--- src/rtl/seq_pkg.sv ---
// ============================================================================
// Module      : seq_pkg
// Description : Shared types and widths for the serial start-pattern detector.
// Revision    : 1.0 - initial release
// ============================================================================
`default_nettype none

package seq_pkg;

    typedef enum logic [0:0] {
        HUNT    = 1'b0,
        CAPTURE = 1'b1
    } state_t;

    localparam int PAT_W    = 4;
    localparam int BYTE_W   = 8;
    localparam int BITCNT_W = 3;

endpackage

`default_nettype wire

--- src/rtl/seq_shreg.sv ---
// ============================================================================
// Module      : seq_shreg
// Description : Left-shifting shift register (new bit enters at the LSB) with
//               shift enable and synchronous clear.
// Revision    : 1.0 - initial release
// ============================================================================
`default_nettype none

module seq_shreg #(
    parameter int WIDTH = 8
) (
    input  logic             clk,
    input  logic             rst,
    input  logic             i_clr,
    input  logic             i_shift,
    input  logic             i_din,
    output logic [WIDTH-1:0] o_q
);

    logic [WIDTH-1:0] r_q;
    logic [WIDTH-1:0] w_next;

    generate
        if (WIDTH == 1) begin : g_single
            assign w_next = i_din;
        end else begin : g_multi
            assign w_next = {r_q[WIDTH-2:0], i_din};
        end
    endgenerate

    always_ff @(posedge clk or posedge rst) begin
        if (rst) begin
            r_q <= '0;
        end else if (i_clr) begin
            r_q <= '0;
        end else if (i_shift) begin
            r_q <= w_next;
        end
    end

    assign o_q = r_q;

endmodule

`default_nettype wire

--- src/rtl/seq_detector.sv ---
// ============================================================================
// Module      : seq_detector
// Description : Hunts a serial stream for a 4-bit start pattern, captures the
//               following byte MSB-first and offers it on a valid/ready port.
// Revision    : 1.0 - initial release
// ============================================================================
`default_nettype none

module seq_detector
    import seq_pkg::*;
#(
    parameter logic [PAT_W-1:0] PATTERN = 4'b1011,
    parameter int               CNT_W   = 8
) (
    input  logic             clk,
    input  logic             rst,
    input  logic             clr,
    input  logic             bit_in,
    input  logic             bit_vld,
    output logic             match,
    output logic [CNT_W-1:0] match_cnt,
    output logic [BYTE_W-1:0] byte_out,
    output logic             byte_vld,
    input  logic             byte_rdy,
    output logic             overrun
);

    localparam int                   c_FILL_W   = $clog2(PAT_W);
    localparam logic [c_FILL_W-1:0]  c_FILL_MAX = c_FILL_W'(PAT_W - 1);
    localparam logic [c_FILL_W-1:0]  c_FILL_ONE = c_FILL_W'(1);
    localparam logic [BITCNT_W-1:0]  c_LAST_BIT = BITCNT_W'(BYTE_W - 1);
    localparam logic [BITCNT_W-1:0]  c_BIT_ONE  = BITCNT_W'(1);
    localparam logic [CNT_W-1:0]     c_CNT_ONE  = CNT_W'(1);

    state_t                r_state;
    logic [c_FILL_W-1:0]   r_fill;
    logic [BITCNT_W-1:0]   r_bitcnt;
    logic                  r_match;
    logic [CNT_W-1:0]      r_match_cnt;
    logic [BYTE_W-1:0]     r_byte_out;
    logic                  r_byte_vld;
    logic                  r_overrun;

    logic [PAT_W-2:0]      w_hist;
    logic [BYTE_W-1:0]     w_cap;
    logic                  w_hunt_bit;
    logic                  w_cap_bit;
    logic                  w_match;
    logic                  w_byte_done;
    logic                  w_xfer;
    logic [BYTE_W-1:0]     w_new_byte;
    logic                  w_unused_cap_msb;

    // clr gates both shift enables so it wins over a same-cycle valid bit
    assign w_hunt_bit  = (r_state == HUNT) && bit_vld && !clr;
    assign w_cap_bit   = (r_state == CAPTURE) && bit_vld && !clr;
    assign w_match     = w_hunt_bit && (r_fill == c_FILL_MAX) && ({w_hist, bit_in} == PATTERN);
    assign w_byte_done = w_cap_bit && (r_bitcnt == c_LAST_BIT);
    assign w_xfer      = r_byte_vld && byte_rdy;

    // The 8th bit is still on bit_in when the byte completes
    assign w_new_byte       = {w_cap[BYTE_W-2:0], bit_in};
    assign w_unused_cap_msb = w_cap[BYTE_W-1];

    seq_shreg #(
        .WIDTH (PAT_W - 1)
    ) u_history (
        .clk     (clk),
        .rst     (rst),
        .i_clr   (clr || w_match),
        .i_shift (w_hunt_bit),
        .i_din   (bit_in),
        .o_q     (w_hist)
    );

    seq_shreg #(
        .WIDTH (BYTE_W)
    ) u_capture (
        .clk     (clk),
        .rst     (rst),
        .i_clr   (clr || w_match),
        .i_shift (w_cap_bit),
        .i_din   (bit_in),
        .o_q     (w_cap)
    );

    always_ff @(posedge clk or posedge rst) begin
        if (rst) begin
            r_state     <= HUNT;
            r_fill      <= '0;
            r_bitcnt    <= '0;
            r_match     <= 1'b0;
            r_match_cnt <= '0;
            r_byte_out  <= '0;
            r_byte_vld  <= 1'b0;
            r_overrun   <= 1'b0;
        end else if (clr) begin
            r_state     <= HUNT;
            r_fill      <= '0;
            r_bitcnt    <= '0;
            r_match     <= 1'b0;
            r_match_cnt <= '0;
            r_byte_vld  <= 1'b0;
            r_overrun   <= 1'b0;
        end else begin
            r_match <= w_match;

            case (r_state)
                HUNT: begin
                    if (w_match) begin
                        r_state  <= CAPTURE;
                        r_fill   <= '0;
                        r_bitcnt <= '0;
                        if (r_match_cnt != '1) begin
                            r_match_cnt <= r_match_cnt + c_CNT_ONE;
                        end
                    end else if (bit_vld && (r_fill != c_FILL_MAX)) begin
                        r_fill <= r_fill + c_FILL_ONE;
                    end
                end
                CAPTURE: begin
                    if (bit_vld) begin
                        r_bitcnt <= r_bitcnt + c_BIT_ONE;
                        if (w_byte_done) begin
                            r_state <= HUNT;
                        end
                    end
                end
                default: r_state <= HUNT;
            endcase

            // A completing byte overrides the transfer clear; only a byte
            // that is left untaken on this edge counts as overwritten.
            if (w_byte_done) begin
                r_byte_out <= w_new_byte;
                r_byte_vld <= 1'b1;
                if (r_byte_vld && !byte_rdy) begin
                    r_overrun <= 1'b1;
                end
            end else if (w_xfer) begin
                r_byte_vld <= 1'b0;
            end
        end
    end

    assign match     = r_match;
    assign match_cnt = r_match_cnt;
    assign byte_out  = r_byte_out;
    assign byte_vld  = r_byte_vld;
    assign overrun   = r_overrun;

endmodule

`default_nettype wire
--- config.mk ---
export PLATFORM = asap7
export DESIGN_NAME = seq_detector
export DESIGN_NICKNAME = d
export VERILOG_FILES = /design/src/rtl/seq_pkg.sv /design/src/rtl/seq_shreg.sv /design/src/rtl/seq_detector.sv
export SDC_FILE = /design/constraint.sdc
export NUM_CORES = 1
export LEC_CHECK = 0
export ABC_CLOCK_PERIOD_IN_PS = 495
export BUFFER_PORTS_ARGS = -buffer_cell BUFx4_ASAP7_75t_R
export CAP_MARGIN = 30
export CORE_ASPECT_RATIO = 0.9
export CORE_UTILIZATION = 27
export CORNER = WC
export DETAILED_ROUTE_END_ITERATION = 8
export SLEW_MARGIN = 15
export SYNTH_ARGS = -nofsm -noshare
export SYNTH_HDL_FRONTEND = slang
export SYNTH_SLANG_ARGS = --single-unit
--- constraint.sdc ---
# times in ps, capacitances in fF
create_clock -name clk -period 495 [get_ports clk]
set_clock_uncertainty 5 [all_clocks]
set_input_delay 49.5 -clock clk [delete_from_list [all_inputs] [get_ports clk]]
set_output_delay 49.5 -clock clk [all_outputs]
set_load 2 [all_outputs]
==> results of run 1 <==
-- kinds of logic (layout without fill, tap and decap cells) --
family	count (synthesis)	in the layout	share of synthesized area [%]
other	1	35	0.1609
flip-flops	35	35	48.79
buffers and inverters	59	72	12.49
AND/OR/NAND/NOR	56	56	19.36
AO/OA/AOI/OAI	47	47	19.20
-- area by class of cell --
type | count | area, µm² | share of cell area (%)
Sequential cell | 35 | 13.27 | 41.10
Multi-Input combinational cell | 103 | 10.48 | 32.48
Timing Repair Buffer | 27 | 2.668 | 8.266
Tap cell | 68 | 1.983 | 6.143
Inverter | 37 | 1.633 | 5.059
Tie cell | 35 | 1.531 | 4.743
Clock buffer | 8 | 0.7144 | 2.213
-- through the flow --
step / cell area, µm² / instances / power [W] / hold WS (ps)
after global placement: 31.42 / 303 / 0.00004769 / 79.86
after detailed placement: 31.42 / 303 / 0.00004774 / 80.99
after floorplan: 28.68 / 232 / 0.00004587 / 55.49
after global routing: 32.28 / 313 / 0.00008927 / 5.487
after CTS: 32.28 / 313 / 0.00008645 / 8.384
final: 32.28 / 313 / 0.00008546 / 11.82
-- sequential cells by signal, summed over array words and instances, names as in the netlist --
register / cells
r_state: 1
match_cnt: 8
byte_vld: 1
overrun: 1
r_fill: 2
u_history.o_q: 3
u_capture.o_q: 7
r_bitcnt: 3
byte_out: 8
match: 1
-- placed cells by master, fill, tap and decap left out --
cell / netlist / routed
BUFx2: 18 / 10
AO21x1: 12 / 12
TIEHIx1: 1 / 35
AOI21x1: 1 / 1
BUFx10: 0 / 1
AND3x1: 3 / 3
BUFx4: 0 / 24
INVx2: 0 / 1
OR5x1: 2 / 2
OA211x2: 14 / 14
OR5x2: 1 / 1
OR2x2: 1 / 1
OAI21x1: 2 / 2
AO22x1: 1 / 1
OR4x1: 7 / 7
AND2x2: 9 / 9
OR3x1: 5 / 5
INVx1: 37 / 36
AND4x1: 3 / 3
AND5x1: 2 / 2
AO31x2: 1 / 1
NOR2x1: 8 / 8
NAND2x2: 1 / 1
AO32x1: 6 / 6
DFFASRHQNx1: 35 / 35
OA21x2: 9 / 9
NAND2x1: 14 / 14
AOI221x1: 1 / 1
-- timing repair --
| item | in CTS | in global routing |
|---|---|---|
| endpoints found under the hold margin | 2 | 0 |
| setup endpoints to repair | 0 | 0 |
| hold buffers | 2 | 0 |
-- critical path: stages (launching register included) --
cell and delay, ps:
DFFASRHQNx1 122, OR3x1 57, OR4x1 99, OR5x1 78, OA211x2 55
-- worst paths after layout --
kind | from | endpoint | slack (ps) | depth (start not counted)
min in group asynchronous | rst | byte_vld | 32 | 2
max in group asynchronous | rst | u_capture.o_q[3] | 397 | 2
worst max register to register | r_fill[1] | match_cnt[6] | 70 | 4
worst min register to register | overrun | overrun | 79 | 1
worst max-delay path | r_fill[1] | match_cnt[6] | 70 | 4
worst min-delay path | bit_in | byte_out[0] | 12 | 2
-- power groups by stage --
stage	Clock (W)	Sequential (W)	Combinational, W
2_1_floorplan	0	0.0000392	0.00000664
3_3_place_gp	0	0.0000393	0.00000841
3_5_place_dp	0	0.0000393	0.00000844
4_1_cts	0.0000398	0.0000380	0.00000865
5_1_grt	0.0000419	0.0000381	0.00000930
6_report	0.0000388	0.0000380	0.00000864
-- routing by layer --
layer | vias to the layer above | routed length (µm) | GRT usage (%)
M4 | 12 | 39 | 1.863
M2 | 1081 | 215 | 10.18
M5 | 0 | 8 | 0.9275
M1 | 710 | - | -
M6 | 0 | 0 | 0
M3 | 71 | 211 | 7.010
M7 | - | 0 | 0
==> flow_summary.yaml, run 1 <==
placed_design:
  hpwl_um: 328.9
  gp_congestion: 0.5096
  place_ws_ps: 80.50
  numPortBuffers: 24
timing:
  slew_violations: 0
  fin_tns_setup_ps: 0
  fin_crit_sh_pct: 85.90
  fmax_mhz: 2352
  worst_pin_slew_ps: 237.8
  finalSetupViolations: 0
  setup_ws_ps: 69.78
  hold_viol: 0
  period_needed_ps: 425.2
  grt_setup_unrepaired: "no"
  slew_headroom_pct: 25.69
clock_network:
  cts_max_level: 2
  clkSlewWorstSetupHoldPaths_ps: 51
  cts_tree: "done"
  cts_setup_buffers: 0
  clock_latency_ps: 77
  clockBufferDepth: 2
  clock_sinks: 35
  cts-resized-gates: 0
  cts_buffers: 5
  root_buffer: "BUFx2"
power_and_ir_drop:
  power_frac_comb_pct: 10.1
  power_density_mw_per_mm2: 2647
  seqPwrFrac_pct: 44.5
  p_leak_nw: 353.4
  power.switching_w: 0.00002748
  ir_worst_vdd_v: 0.0008722
  pwr-share-clk_pct: 45.4
  p_int_w: 0.00005763
  switching_share_pct: 32.15
synthesis:
  ys_ff_latch: 35
  ys_warn_count: 1
  syn_avg_cell_area_um2: 0.1373
  ys_seq_area_share_pct: 48.79
  yosysMostFrequentCell: "INVx1"
  yosys-top-cells-area: "DFFASRHQNx1 (49%), OA211x2 (6.0%), INVx1 (6.0%)"
  synth_flop_cell: "DFFASRHQNx1"
  yosysTopAreaCell: "DFFASRHQNx1"
  synthesis.area_um2: 27.19
  async_reset_ff_share_pct: 100.0
  synth_top_area_share_pct: 48.79
  postSynthCellCount: 198
  netlist_top_cells_count: "INVx1 (37), DFFASRHQNx1 (35), BUFx2 (18)"
  synth_cell_type_count: 27
worst_setup_path:
  cp.required_ps: 560
  worstSetupPathType: "reg2reg"
  cp-start-kind: "register"
  crit_fanout: 10
  cp-end-kind: "register"
  cp.arrival_ps: 490
cells_and_area:
  num-fill-cells: 471
  syn_to_final_growth_pct: 18.71
  n_antenna_cell: 0
  postLayoutCoreUtil_pct: 33.39
  drive_gt1_share_pct: 29.39
  final_nets: 250
global_routing:
  grt_max_degree: 36
  grt_pass1_vias: 1643
  gr-total-overflow: 0
  grt_pass1_wl_um: 774
  track_usage_pct: 4.049
floorplan:
  num_rows: 34
  core_area_um2: 96.67
  die_w_um: 12.58
  die_area_um2: 144.9
  io_pins: 25
  initial_core_util_pct: 28.13
  die_h_um: 11.52
routing:
  via_per_inst: 5.987
  routed_wl_um: 474
  dr.pass1.iters: 2
  drtIter0Drc: 54
  drc_errors: 0
  antenna_left: 0
  wl_per_cell_um: 1.514
  vias: 1874
hold_path:
  hold_path.class: "in2reg"
job:
  maxCapViolations: 0
outcome:
  status: "complete, no violations"
Power figures use the tool's default switching activity.
==> run 2, diff against run 1 <==
CORE_ASPECT_RATIO = unset   (was 0.9)
==> run 2 against run 1 <==
Non-clock buffer count unchanged. First-iteration DRC count down 43%. Core utilization about the same. Global-route usage down 0.083 points. Register-to-register slack better by 6 ps. Final area up 0.45%. Via count down 2.2%. Sequential share of layout area down 0.18 points. Wire length down 3.8%. Largest cell class unchanged.
==> flow_summary.yaml, run 2 (synthesis gave the netlist of run 1 again) <==
outcome:
  status: "complete, no violations"
timing:
  fin_tns_setup_ps: 0
  slew_violations: 0
  worst_pin_slew_ps: 235.7
  period_needed_ps: 419.3
  fin_crit_sh_pct: 84.70
  grt_setup_unrepaired: "no"
  finalSetupViolations: 0
  fmax_mhz: 2385
  hold_viol: 0
  slew_headroom_pct: 26.35
routing:
  wl_per_cell_um: 1.443
  antenna_left: 0
  via_per_inst: 5.797
  drtIter0Drc: 31
  vias: 1832
  routed_wl_um: 456
  dr.pass1.iters: 4
  drc_errors: 0
floorplan:
  core_area_um2: 97.10
  die_area_um2: 144.8
  die_w_um: 12.04
  die_h_um: 12.04
  num_rows: 36
  io_pins: 25
  initial_core_util_pct: 28.00
global_routing:
  track_usage_pct: 3.966
  grt.m4_usage_pct: 1.846
  grt_pass1_vias: 1733
  gr-total-overflow: 0
  use_m3_pct: 7.202
  grt_pass1_wl_um: 776
  grt_util_m2_pct: 9.392
  grt_most_used_layer: "M2"
  grt_max_degree: 36
cells_and_area:
  drive_gt1_share_pct: 29.10
  stdcell_count: 316
  n_antenna_cell: 0
  syn_to_final_growth_pct: 19.25
  mostFrequentLayoutCells: "INVx1 (36), DFFASRHQNx1 (35), TIEHIx1 (35)"
  final_nets: 250
  final_common_cell: "INVx1"
hold_path:
  hold_depth: 2
  hold_path.class: "in2reg"
clock_network:
  cts_max_level: 2
  cts_buffers: 5
  clock_sinks: 35
  clockBufferDepth: 2
  cts_tree: "done"
  root_buffer: "BUFx2"
  clkSlewWorstSetupHoldPaths_ps: 54
  clock_latency_ps: 77
worst_setup_path:
  r2r.worst_path.cells: 4
  startpoint: "r_state"
  rrSetupSlack_ps: 76
  cp-end-kind: "register"
  cp-start-kind: "register"
  worstSetupPathType: "reg2reg"
  critPathCapture: "byte_out[7]"
  cp.arrival_ps: 462
  crit_fanout: 14
  cp.required_ps: 538
  r2r_start: "r_state"
  timing.rr.end: "byte_out[7]"
job:
  maxCapViolations: 0
power_and_ir_drop:
  p_leak_nw: 354.8
  finalPower_w: 0.00008750
  ir_worst_vdd_v: 0.0008944
  power_density_mw_per_mm2: 2698
placed_design:
  dpl.cell_count: 307
  numPortBuffers: 24
  gp_congestion: 0.5368
  hpwl_um: 323.7
==> run 2: cell count changes in the layout (fill, tap and decap cells not counted) <==
cell	change
BUFx2	-2
BUFx8	+1
==> run 2: final cells by class <==
cell class / count / area (µm²)
tap: 72 / 2.100
tie: 35 / 1.531
fill: 487 / 64.68
clock buffer: 7 / 0.7436
multi-input combinational: 103 / 10.48
timing repair buffer: 27 / 2.668
sequential: 35 / 13.27
inverter: 37 / 1.633
==> run 2: worst min-delay path by stage <==
stage                        start     endpoint  slack [ps]
after global placement     overrun      overrun          81
after floorplan           byte_rdy     byte_vld          55
after global routing        bit_in  byte_out[0]           4
after detailed placement   overrun      overrun          81
final                       bit_in  byte_out[0]           8
after CTS                   bit_in  byte_out[0]           7
==> run 2: stage by stage <==
| stage | util (%) | instance area [µm²] | worst slack (ps) | hold slack [ps] |
|---|---|---|---|---|
| floorplan | - | 28.68 | 73.86 | 55.49 |
| global placement | 32.48 | 31.54 | 89.95 | 80.99 |
| detailed placement | 32.48 | 31.54 | 81.69 | 81.41 |
| CTS | 33.39 | 32.43 | 76.44 | 7.038 |
| global route | 33.39 | 32.43 | 64.49 | 4.487 |
| finish | 33.39 | 32.43 | 75.72 | 7.632 |
==> run 2: power by group <==
| part | switching, W | internal, W | total (W) |
|---|---|---|---|
| Combinational | 0.00000575 | 0.00000262 | 0.00000865 |
| Clock | 0.0000208 | 0.0000200 | 0.0000408 |
| Sequential | 0.000000660 | 0.0000373 | 0.0000380 |
| Total | 0.0000272 | 0.0000599 | 0.0000875 |
==> run 2: worst max-delay path, stage by stage (launching register included) <==
cell and delay (ps):
DFFASRHQNx1 133, NOR2x1 75, AND4x1 62, BUFx2 64, OA21x2 49
==> run 2: what timing repair did <==
action / 4_1_cts / 5_1_grt
endpoints found under the hold margin: 2 / 0
gates resized for setup: 0 / 0
hold buffers: 2 / 0
endpoints found under the setup margin: 0 / 0
setup buffers: 0 / 0
==> run 2: layer usage <==
layer  wire length (µm)  share of wire, %
M5                    9               2.0
M3                  212                46
M7                    0                 0
M4                   37               8.1
M2                  197                43
M6                    0                 0
==> run 3, diff against run 2 <==
ABC_AREA = 1   (was unset)
ABC_CLOCK_PERIOD_IN_PS = 410   (was 495)
clock period = 410 ps   (was 495 ps; I/O delays follow)
==> run 3 against run 2 <==
Final area increased by 9.3%. Count of clock-buffer cells in the layout decreased by 1. Non-clock buffer count increased by 7. Wire length increased by 5.0%. Flip-flop and latch count unchanged. Fmax increased by 6.6%. Via count increased by 0.76%. Critical path type unchanged. Core utilization increased by 1.5 points. Synthesized cell count decreased by 1.5%. Critical endpoint is now match_cnt[0]. Clock power increased by 19%. First-iteration DRC count increased by 77%. Combinational power increased to 2.9 times the previous value.
==> flow_summary.yaml, run 3 <==
power_and_ir_drop:
  p_leak_nw: 361.0
  power_density_mw_per_mm2: 3526
  ir_worst_vdd_v: 0.001333
  finalPower_w: 0.0001249
routing:
  wl_per_cell_um: 1.405
  m3_wirelength_um: 237
  wl_m2_um: 197
  dr.pass1.iters: 4
  routed_wl_um: 479
  drtIter0Drc: 55
  drc_errors: 0
  via_per_inst: 5.413
  vias: 1846
  dr_wl_m4_um: 23
  antenna_left: 0
global_routing:
  gr-total-overflow: 0
  track_usage_pct: 4.115
  grt_max_degree: 36
  grt_pass1_wl_um: 799
  grt_pass1_vias: 1782
cells_and_area:
  syn_to_final_growth_pct: 25.52
  drive_gt1_share_pct: 22.85
  n_antenna_cell: 0
  final_nets: 272
  mostFrequentLayoutCells: "DFFASRHQNx1 (35), TIEHIx1 (35), OAI21x1 (33)"
  fin_area_um2: 35.43
worst_setup_path:
  r2r.worst_path.cells: 6
  cp_cell_sequence: "NOR2x2 > NAND2x2 > NOR2x1 > NAND2x1 > OAI21x1 > OAI21x1"
  cp.arrival_ps: 444
  crit_fanout: 6
  timing.rr.end: "match_cnt[0]"
  crit_top_cell: "OAI21x1"
  rrSetupSlack_ps: 17
  worstSetupPathType: "reg2reg"
  cpPeakStageDelay_ps: 125
  cp-end-kind: "register"
  cp.required_ps: 460
  r2r_start: "match_cnt[0]"
  slowest_stage: "DFFASRHQNx1"
  cp-start-kind: "register"
synthesis:
  yosys.area_share.simple_pct: 23.97
  syn_avg_cell_area_um2: 0.1448
  synth_fa_ha_area_share_pct: 0
  postSynthCellCount: 195
  yosys-top-cells-area: "DFFASRHQNx1 (47%), OAI21x1 (14%), NOR2x1 (7.4%)"
  async_reset_ff_share_pct: 100.0
  synthXorXnorAreaFrac_pct: 0
  ys_ff_latch: 35
  synth_cell_type_count: 25
  synth_compound_area_share_pct: 21.59
  synth_comb_area_leader: "simple AND/OR/NAND/NOR gates"
  yosysMostFrequentCell: "DFFASRHQNx1"
  synth_top_area_share_pct: 47.00
  yosysTopAreaCell: "DFFASRHQNx1"
  netlist_top_cells_count: "DFFASRHQNx1 (35), OAI21x1 (33), INVx1 (30)"
  synthesis.area_um2: 28.23
  ys_warn_count: 1
  synth_flop_cell: "DFFASRHQNx1"
  ys_seq_area_share_pct: 47.00
timing:
  worst_pin_slew_ps: 236.4
  hold_viol: 0
  slew_headroom_pct: 26.13
  grt_setup_unrepaired: "no"
  slew_violations: 0
  hold_slack_ps: 14.17
  fin_crit_sh_pct: 95.92
  fmax_mhz: 2543
  finalSetupViolations: 0
  fin_tns_setup_ps: 0
  period_needed_ps: 393.3
clock_network:
  clock_latency_ps: 81
  clockBufferDepth: 2
  clkSlewWorstSetupHoldPaths_ps: 57
  clock_sinks: 35
  cts_tree: "done"
  cts_setup_buffers: 0
  cts_hold_buf: 4
  cts_buffers: 5
  root_buffer: "BUFx2"
  cts_max_level: 2
  cts-resized-gates: 0
job:
  maxCapViolations: 0
hold_path:
  hold_path.class: "in2async"
floorplan:
  num_rows: 37
  io_pins: 25
  die_h_um: 12.22
  initial_core_util_pct: 27.83
  die_area_um2: 149.4
  core_area_um2: 101.4
  die_w_um: 12.22
placed_design:
  numPortBuffers: 24
  gp_congestion: 0.5104
  postPlaceCellArea_um2: 34.39
  hpwl_um: 357.1
outcome:
  status: "complete, no violations"
run 3: changes by cell type after synthesis, sizes merged, moves of 7 or more:
cell	previous run	this run
OAI21	2	33
NOR2	8	25
OA211	14	0
OA21	9	0
OR4	7	0
BUF	22	4
run 3: worst max-delay path by stage:
stage	startpoint	to	cells past startpoint
finish	match_cnt[0]	match_cnt[0]	6
global route	match_cnt[0]	match_cnt[0]	6
CTS	r_state	match_cnt[0]	6
detailed placement	match_cnt[0]	match_cnt[5]	6
global placement	match_cnt[0]	match_cnt[1]	6
floorplan	r_fill[0]	match_cnt[0]	6
run 3: metrics by stage:
step	std cells	utilization [%]	setup slack, ps
3_3_place_gp	329	33.91	25.06
5_1_grt	341	34.93	0.4386
3_5_place_dp	329	33.91	20.01
6_report	341	34.93	16.72
2_1_floorplan	229	-	18.56
4_1_cts	341	34.93	15.03
run 3: power by group:
part	total, W	switching, W	leakage [nW]	internal [W]
sequential	0.0000517	0.00000267	65.9	0.0000490
combinational	0.0000248	0.0000155	283	0.00000899
clock	0.0000484	0.0000286	11.8	0.0000198
total	0.000125	0.0000468	361	0.0000778
run 3: cells by family after synthesis:
group,Yosys count
buffers and inverters,39
and+or+nand+nor,66
other,1
DFF,35
AOI/OAI and AO/OA,54
run 3: metal layers:
layer / up-vias / share of wire (%) / global-route usage (%)
M1: 728 / - / -
M2: 1038 / 41 / 8.957
M3: 57 / 49 / 8.248
M4: 23 / 4.8 / 1.096
M5: 0 / 4.4 / 1.824
M6: 0 / 0 / 0
M7: - / 0 / 0
run 3: critical path: cells and delay by family (launching register included):
family	cells	cell delay, ps
flip-flops	1	125
AO/OA/AOI/OAI	2	81
AND/OR/NAND/NOR	4	156
run 3: area by class of cell:
class | count | area [µm²]
clock buffer | 6 | 0.5686
clock inverter | 2 | 0.1750
fill | 502 | 65.99
inverter | 35 | 1.691
multi-input combinational | 120 | 12.86
sequential | 35 | 13.27
tap | 74 | 2.158
tie | 35 | 1.531
timing repair buffer | 34 | 3.178
